**src/rtl/softmax_pkg.sv**
```systemverilog
// Shared types and default sizing for the softmax read-side blocks.
package softmax_pkg;

  typedef enum logic [1:0] {
    IDLE   = 2'd0,
    STREAM = 2'd1,
    DONE   = 2'd2
  } state_t;

  localparam int SOFTMAX_DATA_WIDTH = 16;
  localparam int SOFTMAX_NUM_REGS   = 10;
  localparam int SOFTMAX_IDX_W      = 4;

endpackage

```
**src/rtl/softmax_snapshot_bank.sv**
```systemverilog
// Snapshot register bank: NUM_REGS words captured together on load, read back through an indexed mux.
module softmax_snapshot_bank
  import softmax_pkg::*;
#(
  parameter int DATA_WIDTH = SOFTMAX_DATA_WIDTH,
  parameter int NUM_REGS   = SOFTMAX_NUM_REGS,
  parameter int IDX_W      = SOFTMAX_IDX_W
) (
  input  logic                           clk,
  input  logic                           rst_n,
  input  logic                           load,
  input  logic [NUM_REGS*DATA_WIDTH-1:0] data_in_flat,
  input  logic [IDX_W-1:0]               rd_idx,
  output logic [DATA_WIDTH-1:0]          rd_data
);

  logic [DATA_WIDTH-1:0] bank_r [NUM_REGS];

  // Capture all words at once so writers may refill the source bank immediately.
  always_ff @(posedge clk) begin
    if (!rst_n) begin
      for (int i = 0; i < NUM_REGS; i++) begin
        bank_r[i] <= '0;
      end
    end else if (load) begin
      for (int i = 0; i < NUM_REGS; i++) begin
        bank_r[i] <= data_in_flat[i*DATA_WIDTH +: DATA_WIDTH];
      end
    end else begin
      for (int i = 0; i < NUM_REGS; i++) begin
        bank_r[i] <= bank_r[i];
      end
    end
  end

  // Read mux; an out-of-range index returns zero.
  always_comb begin
    rd_data = '0;
    for (int i = 0; i < NUM_REGS; i++) begin
      if (rd_idx == IDX_W'(i)) begin
        rd_data = bank_r[i];
      end else begin
        rd_data = rd_data;
      end
    end
  end

endmodule

```
**src/rtl/softmax_reg_reader.sv**
```systemverilog
// Streams a snapshot of the softmax register bank over valid/ready, one word per accepted beat.
// Define SOFTMAX_RD_ARGMAX_EN to build the running signed max / argmax tracker.
module softmax_reg_reader
  import softmax_pkg::*;
#(
  parameter int DATA_WIDTH = SOFTMAX_DATA_WIDTH,
  parameter int NUM_REGS   = SOFTMAX_NUM_REGS,
  parameter int IDX_W      = SOFTMAX_IDX_W
) (
  input  logic                           clk,
  input  logic                           rst_n,
  input  logic                           load,
  input  logic [NUM_REGS*DATA_WIDTH-1:0] data_in_flat,
  input  logic                           start,
  input  logic                           out_ready,
  output logic                           out_valid,
  output logic [DATA_WIDTH-1:0]          out_data,
  output logic [IDX_W-1:0]               out_idx,
  output logic                           out_last,
  output logic                           busy,
  output logic                           done,
  output logic [DATA_WIDTH-1:0]          max_val,
  output logic [IDX_W-1:0]               argmax_idx
);

  localparam logic [IDX_W-1:0] LAST_IDX = IDX_W'(NUM_REGS - 1);

  state_t                state_r;
  logic                  out_valid_r;
  logic [DATA_WIDTH-1:0] out_data_r;
  logic [IDX_W-1:0]      out_idx_r;
  logic                  out_last_r;
  logic                  busy_r;
  logic                  done_r;
  logic [IDX_W-1:0]      rd_idx_s;
  logic [DATA_WIDTH-1:0] rd_data_s;
  logic                  accept_s;
  logic                  bank_load_s;

  assign accept_s    = out_valid_r & out_ready;
  assign bank_load_s = load & (state_r != STREAM);

  // The mux always looks one word ahead so the next beat is ready on accept.
  always_comb begin
    if (state_r == STREAM) begin
      rd_idx_s = out_idx_r + IDX_W'(1);
    end else begin
      rd_idx_s = '0;
    end
  end

  softmax_snapshot_bank #(
    .DATA_WIDTH (DATA_WIDTH),
    .NUM_REGS   (NUM_REGS),
    .IDX_W      (IDX_W)
  ) u_bank (
    .clk          (clk),
    .rst_n        (rst_n),
    .load         (bank_load_s),
    .data_in_flat (data_in_flat),
    .rd_idx       (rd_idx_s),
    .rd_data      (rd_data_s)
  );

  // Control FSM with registered stream outputs.
  always_ff @(posedge clk) begin
    if (!rst_n) begin
      state_r     <= IDLE;
      out_valid_r <= 1'b0;
      out_data_r  <= '0;
      out_idx_r   <= '0;
      out_last_r  <= 1'b0;
      busy_r      <= 1'b0;
      done_r      <= 1'b0;
    end else begin
      case (state_r)
        IDLE: begin
          done_r <= 1'b0;
          if (start) begin
            state_r     <= STREAM;
            out_valid_r <= 1'b1;
            out_idx_r   <= '0;
            out_last_r  <= 1'b0;
            busy_r      <= 1'b1;
            // A same-cycle load is not in the bank yet, so word 0 comes straight from the input.
            out_data_r  <= load ? data_in_flat[DATA_WIDTH-1:0] : rd_data_s;
          end
        end
        STREAM: begin
          if (accept_s && out_last_r) begin
            state_r     <= DONE;
            out_valid_r <= 1'b0;
            out_last_r  <= 1'b0;
            busy_r      <= 1'b0;
            done_r      <= 1'b1;
          end else if (accept_s) begin
            out_idx_r  <= out_idx_r + IDX_W'(1);
            out_data_r <= rd_data_s;
            out_last_r <= ((out_idx_r + IDX_W'(1)) == LAST_IDX);
          end
        end
        DONE: begin
          state_r <= IDLE;
          done_r  <= 1'b0;
        end
        default: begin
          state_r     <= IDLE;
          out_valid_r <= 1'b0;
          out_last_r  <= 1'b0;
          busy_r      <= 1'b0;
          done_r      <= 1'b0;
        end
      endcase
    end
  end

  assign out_valid = out_valid_r;
  assign out_data  = out_data_r;
  assign out_idx   = out_idx_r;
  assign out_last  = out_last_r;
  assign busy      = busy_r;
  assign done      = done_r;

`ifdef SOFTMAX_RD_ARGMAX_EN
  logic [DATA_WIDTH-1:0] max_val_r;
  logic [IDX_W-1:0]      argmax_idx_r;

  // Signed running maximum over accepted beats; strict compare keeps the lower index on ties.
  always_ff @(posedge clk) begin
    if (!rst_n) begin
      max_val_r    <= '0;
      argmax_idx_r <= '0;
    end else if (accept_s &&
                 ((out_idx_r == '0) || ($signed(out_data_r) > $signed(max_val_r)))) begin
      max_val_r    <= out_data_r;
      argmax_idx_r <= out_idx_r;
    end else begin
      max_val_r    <= max_val_r;
      argmax_idx_r <= argmax_idx_r;
    end
  end

  assign max_val    = max_val_r;
  assign argmax_idx = argmax_idx_r;
`else
  assign max_val    = '0;
  assign argmax_idx = '0;
`endif

endmodule

```
**config.mk**
```make
export PLATFORM = ihp-sg13g2
export DESIGN_NAME = softmax_reg_reader
export DESIGN_NICKNAME = d
export VERILOG_FILES = /design/src/rtl/softmax_pkg.sv /design/src/rtl/softmax_snapshot_bank.sv /design/src/rtl/softmax_reg_reader.sv
export SDC_FILE = /design/constraint.sdc
export NUM_CORES = 1
export LEC_CHECK = 0
export ABC_AREA = 1
export BUFFER_PORTS_ARGS = -buffer_cell sg13g2_buf_2
export CORE_ASPECT_RATIO = 2
export CORE_MARGIN = 20
export CORE_UTILIZATION = 35
export DETAILED_ROUTE_END_ITERATION = 8
export SLEW_MARGIN = 5
export SYNTH_ARGS = -nofsm -noshare
export SYNTH_HDL_FRONTEND = slang
export SYNTH_HIERARCHICAL = 1
export SYNTH_SLANG_ARGS = --single-unit
```
**constraint.sdc**
```tcl
create_clock -name clk -period 1.8 [get_ports clk]
set_input_delay 0.36 -clock clk [delete_from_list [all_inputs] [get_ports clk]]
set_output_delay 0.36 -clock clk [all_outputs]
set_load 0.1 [all_outputs]
```
# --- After elaboration in Yosys (flattened, before gate mapping) ---
# Memories as Yosys holds them, arrays and structs flattened.
# Cells that the tools add are included.
# Widths: inputs -> output; s select.
word_totals:
  n_memories: 1
  ram_bits: 160
  input_bits: 165
  ff_bits: 25
classes:
  n_bitwise: 23
  reduce_logical: 9
  addsub: 1
  n_eq_ne: 18
  muxes: 57
mem_list:
  columns: ["name", "depth", "width", "read_ports", "rd_ports_with_merged_regs", "write_ports", "line_no", "text"]
  rows:
  - ["u_bank.bank_r", 10, 16, 10, 0, 10, "softmax_snapshot_bank.sv:17", "logic [DATA_WIDTH-1:0] bank_r [NUM_REGS];"]
op_table:
  columns: ["cell", "n"]
  rows:
  - ["$mux 16", 34]
  - ["$pmux 16 s2", 1]
  - ["$or 1x1->1", 20]
  - ["$eq 4x3->1 const B", 4]
  - ["$mux 4", 4]
  - ["$eq 4x4->1 const B", 3]
  - ["$mux 1", 12]
  - ["$eq 4x2->1 const B", 2]
  - ["$pmux 4 s2", 1]
  - ["$ne 2x2->1 const B", 3]
  - ["$pmux 1 s3", 2]
  - ["$reduce_and 3->1", 2]
  - ["$add 4x1->4 const B", 1]
  - ["$eq 4x1->1 const B", 1]
  - ["$logic_not 4->1", 1]
  - ["$mux 2", 2]
  - ["$ne 2x1->1 const B", 2]
  - ["$pmux 2 s2", 1]
  - ["$reduce_and 2->1", 2]
  - ["$reduce_and 4->1", 1]
  - ["$ne 3x2->1 const B", 1]
  - ["$and 1x1->1", 2]
  - ["$eq 2x1->1 const B", 1]
  - ["$eq 2x2->1 const B", 1]
  - ["other kinds (4)", 4]

# --- Longest topological paths before layout ---
logic_depth:
  word_depth: 16
  mapped_depth: 18
  mapped_depth_nobuf: 18

# --- Cells and area by module ---
# The synthesis kept the hierarchy.
by_module_without_submodules:
  columns: ["mod", "cells_each", "seq_area_each_um2", "area_each_um2", "instances"]
  rows:
  - ["softmax_snapshot_bank", 1003, 7838.2, 14513.4, 1]
  - ["softmax_reg_reader", 220, 1224.7, 2964.7, 1]

# --- Least setup slack after synthesis ---
# Ideal clock, no wire load.
synth_path:
  path_kind: "register to register"
  startpoint: "register out_idx_r[0] (netlist: out_idx[0])"
  endpoint: "register out_data_r[12] (netlist: out_data[12])"
  setup_slack_ns: -0.036
  synth_period_minus_slack_ns: 1.836
  stages_incl_launch_ff: 16
  arrival_time_ns: 1.715
  cell_sequence: "dfrbpq_1 -> nand3_1 -> nand2_1 -> nand2_1 -> nor2b_1 -> nor2_2 -> buf_4 -> buf_2 -> and2_1 -> a21oi_1 -> nand3_1 -> nor2b_1 -> a21oi_1 -> nand2_1 -> nand2_1 -> nor2_1"
synth_via:
  elab_chain_len: 16
  word_cells_on_any_way: 27
synth_lines:
  columns: ["item", "line_no", "text"]
  rows:
  - ["from (decl)", "softmax_reg_reader.sv:31", "logic [IDX_W-1:0] out_idx_r;"]
  - ["from (signal assigned)", "softmax_reg_reader.sv:97", "out_idx_r <= out_idx_r + IDX_W'(1);"]
  - ["$add 4x1->4 *", "softmax_reg_reader.sv:46", "rd_idx_s = out_idx_r + IDX_W'(1);"]
  - ["$mux 4 *", "softmax_reg_reader.sv:45", "if (state_r == STREAM) begin"]
  - ["named net rd_idx_s[3]", "softmax_reg_reader.sv:35", "logic [IDX_W-1:0] rd_idx_s;"]
  - ["$logic_not 4->1", "softmax_snapshot_bank.sv:40", "if (rd_idx == IDX_W'(i)) begin"]
  - ["$mux 16 (9 in a row)", "softmax_snapshot_bank.sv:40", null]
  - ["$mux 16 *", "softmax_snapshot_bank.sv:40", null]
  - ["named net rd_data_s[12]", "softmax_reg_reader.sv:36", "logic [DATA_WIDTH-1:0] rd_data_s;"]
  - ["$mux 16 (on tied branches)", "softmax_reg_reader.sv:96, softmax_reg_reader.sv:86", null]
  - ["$mux 16 (on tied branches)", "softmax_reg_reader.sv:90, softmax_reg_reader.sv:79", null]
  - ["$pmux 16 s2 *", "softmax_reg_reader.sv:76", "case (state_r)"]
  - ["to (signal assigned)", "softmax_reg_reader.sv:86", "out_data_r <= load ? data_in_flat[DATA_WIDTH-1:0] : rd_data_s;"]
  - ["to (signal assigned)", "softmax_reg_reader.sv:98", "out_data_r <= rd_data_s;"]
  - ["to (decl)", "softmax_reg_reader.sv:30", "logic [DATA_WIDTH-1:0] out_data_r;"]
# The timed path passes the listed nets; every way through them passes the cells marked *. The select of a mux whose other input is x is not followed.
# A chain may end at the register's enable or synchronous reset.

# --- Worst setup path in the final report ---
layout_path:
  startpoint: "register out_idx_r[0] (netlist: out_idx[0])"
  endpoint: "register out_data_r[5] (netlist: out_data[5])"
# The elaborated chain is that of the path after synthesis.

==> run metrics <==
pwr/cell area=534 mW/mm2; CP most frequent cell=nand3_1; Worst Hold Depth=3; CP endpoint=out_data[5]$_SDFFE_PN0P_; reg2reg path depth=17; Core Area=0.0488 mm2; R2R Path Start=out_idx[0]$_SDFFE_PN0P_; Clock Power Share=43.3%; Worst setup SP type=flip-flop; register area share after synthesis=51.9%; Slew Viols, Final=0; Syn Inst Count=1,223; Metal2 GRT Util=22.2%; CTS root buf=buf_16; Area Growth Syn to Fin=35.7%; Psw=2400 uW; Antenna Cells=0; Nets=1,909; GR Util Metal4=0.734%; failing checks=max-fanout violations; RSZ-0062 raised after global routing=yes; # rows=82; Int Power=10,300 uW; number of global-route vias before repair=9,287; drc violations=0; post-layout power=12,700 uW; f_max=0.568 GHz; unique cell type count in the Yosys netlist=26; synthesized area=0.0175 mm2; VDD IR max=0.0136 V; critical path's slowest cell=dfrbpq_2; switching power share of the total=19.0%; Initial DRC Count=559; Clock Sinks=185; Final Core Density=48.6%; skew final=0.00932 ns; first-pass GRT wire length=67.1 mm; GR peak layer=Metal2; worst reg2reg setup slack=0.04 ns; pins over their fanout limit=1; Setup Viol. Count Final=0; Synth Area per Inst=14.3 um2; RR Endpoint=out_data[5]$_SDFFE_PN0P_; Logic pwr share=9.0%; status=finished, violations left; WP data arrival=1.93 ns; Warnings, synthesis=5; Layout Cells excl Fill=1,750; Hold Path Class=input port to flip-flop; critical setup path kind=flip-flop to flip-flop; num ports=209; Metal3 global-route usage=13.0%; largest net degree at the start of global routing=17; Tmin final=1.76 ns; drt total wl=46.5 mm; Tapcells=0; min-delay src=data_in_flat[143]; CP Max Fanout=8; Final Hold Viols=0; share of layout cells above drive strength 1=22.2%; Worst setup EP type=flip-flop; port buffer count=188; max incr delay on CP=0.20 ns; clk slew on worst S/H paths=0.02 ns; H-tree depth=5; Die Y=356 um; drt wl/cell=26.6 um; Total GRT Usage=8.72%; Clk Latency, worst-skew pair=0.30 ns; Pre-antenna DRT Iters=4; Worst-Margin Slew=0.274 ns; CTS Buffer Depth=3; Max-cap violations=0; CTS tree=built; Final ANT Viol Nets=0; initial core utilization=35.8%; total CTS buffers=49; CP cell instances=nand3_1 -> buf_1 -> nand3_1 -> inv_2 -> inv_2 -> nor2_2 -> buf_8 -> buf_2 -> nand3_1 -> o21ai_1 -> nor2_1 -> nand2_1 -> nor2b_1 -> a21oi_2 -> nand2_2 -> nand2_2 -> nor2_2; Static Leak=1.70 uW; Avg Vias per Cell=5.26; CTS Hold Buffers Added=0; via count=9,207; fin crit share=97.8%; CP Launch Point=out_idx[0]$_SDFFE_PN0P_; DIE WIDTH=198 um; WP data required=1.97 ns; placed instance count=1,676; GP Congestion=0.551; initial antenna violation count=0; Die Area=0.0705 mm2; post-DP HPWL=38.8 mm; Synth Register Bits=185; sequential share of power=47.7%; Slew headroom=89.1%; Overflow after GRT=0
cell usage after synthesis, drive strengths merged:
master	n	area [um2]
nor2	84	668
dfrbpq	185	9060
a221oi	1	14.5
tiehi	2	14.5
nor2b	36	327
tielo	1	7.26
nand3b	1	12.7
nor3	11	107
inv	195	1080
nand2	272	2080
o21ai	176	1600
a21oi	24	218
and3	1	12.7
nand2b	1	9.07
xnor2	1	14.5
nand3	140	1270
and2	1	9.07
buf	91	976
metrics by stage:
step | setup TNS, ns | area (um2) | setup WS (ns) | hold WS (ns)
floorplan | 0 | 18900 | 0.117 | 0.266
global placement | 0 | 21000 | 0.0247 | 0.278
detailed placement | -0.00310 | 21000 | -0.00310 | 0.283
CTS | 0 | 23300 | 0.00570 | 0.192
global route | -0.535 | 23700 | -0.0832 | 0.190
finish | 0 | 23700 | 0.0395 | 0.239
sequential cells by signal (all words and copies together), names as in the netlist:
| register | cells |
|---|---|
| done | 1 |
| out_last | 1 |
| state_r | 2 |
| out_data | 16 |
| out_idx | 4 |
| busy | 1 |
| u_bank/bank_r | 160 |
cell families after synthesis:
family,share of synthesized area (%)
other,0.125
AOI/OAI and AO/OA,10.5
xor gates and xnor gates,0.0830
buffers and inverters,11.7
DFF,51.9
and+or+nand+nor,25.7
routing by layer:
metal   up-vias  routed length, um
Metal1     4810                  -
Metal2     4040              23500
Metal3      353              19500
Metal4        4               3530
Metal5        -                  1
worst max-delay path, delay by kind of cell, from the launching register on:
kind	cells	cell delay, ns
flip-flops	1	0.20
buffers and inverters	5	0.45
AO/OA/AOI/OAI	2	0.15
AND/OR/NAND/NOR	10	0.84
cell type report:
class / count / area [um2]
fillers: 2972 / 25100
clock inverters: 7 / 38.1
clock buffers: 50 / 2230
tie cells: 205 / 1490
repair buffers: 359 / 3300
inverters: 195 / 1080
multi-input cells: 749 / 6500
flip-flops and latches: 185 / 9070
what timing repair did:
item	CTS	global route
pin swaps	1	27
resized for setup	3	67
setup buffers	0	20
setup endpoints to repair	7	16
how the worst min path moves through the flow:
| stage | to | slack, ns |
|---|---|---|
| CTS | u_bank/bank_r[0][159]$_SDFFCE_PN0P_ | 0.19 |
| global route | u_bank/bank_r[0][93]$_SDFFCE_PN0P_ | 0.19 |
| floorplan | u_bank/bank_r[0][103]$_SDFFCE_PN0P_ | 0.27 |
| finish | u_bank/bank_r[0][143]$_SDFFCE_PN0P_ | 0.24 |
| global placement | u_bank/bank_r[0][103]$_SDFFCE_PN0P_ | 0.28 |
| detailed placement | u_bank/bank_r[0][102]$_SDFFCE_PN0P_ | 0.28 |
placed cells by master (no fill, tap or decap), drive strengths merged:
cell    count
and2        1
o21ai     176
tielo      20
nand3b      1
nand2b      1
nand3     140
inv       202
buf       409
dfrbpq    185
a21oi      24
nor3       11
tiehi     185
nor2b      36
nor2       84
a221oi      1
xnor2       1
and3        1
nand2     272
power by group through the flow:
stage	combinational, uW	sequential, uW	clock [uW]
2_1_floorplan	607	6160	0
3_3_place_gp	1050	6070	0
3_5_place_dp	1060	6080	0
4_1_cts	1070	6040	5520
5_1_grt	1240	6060	5690
6_report	1140	6040	5480
(Power assumes the default switching activity.)
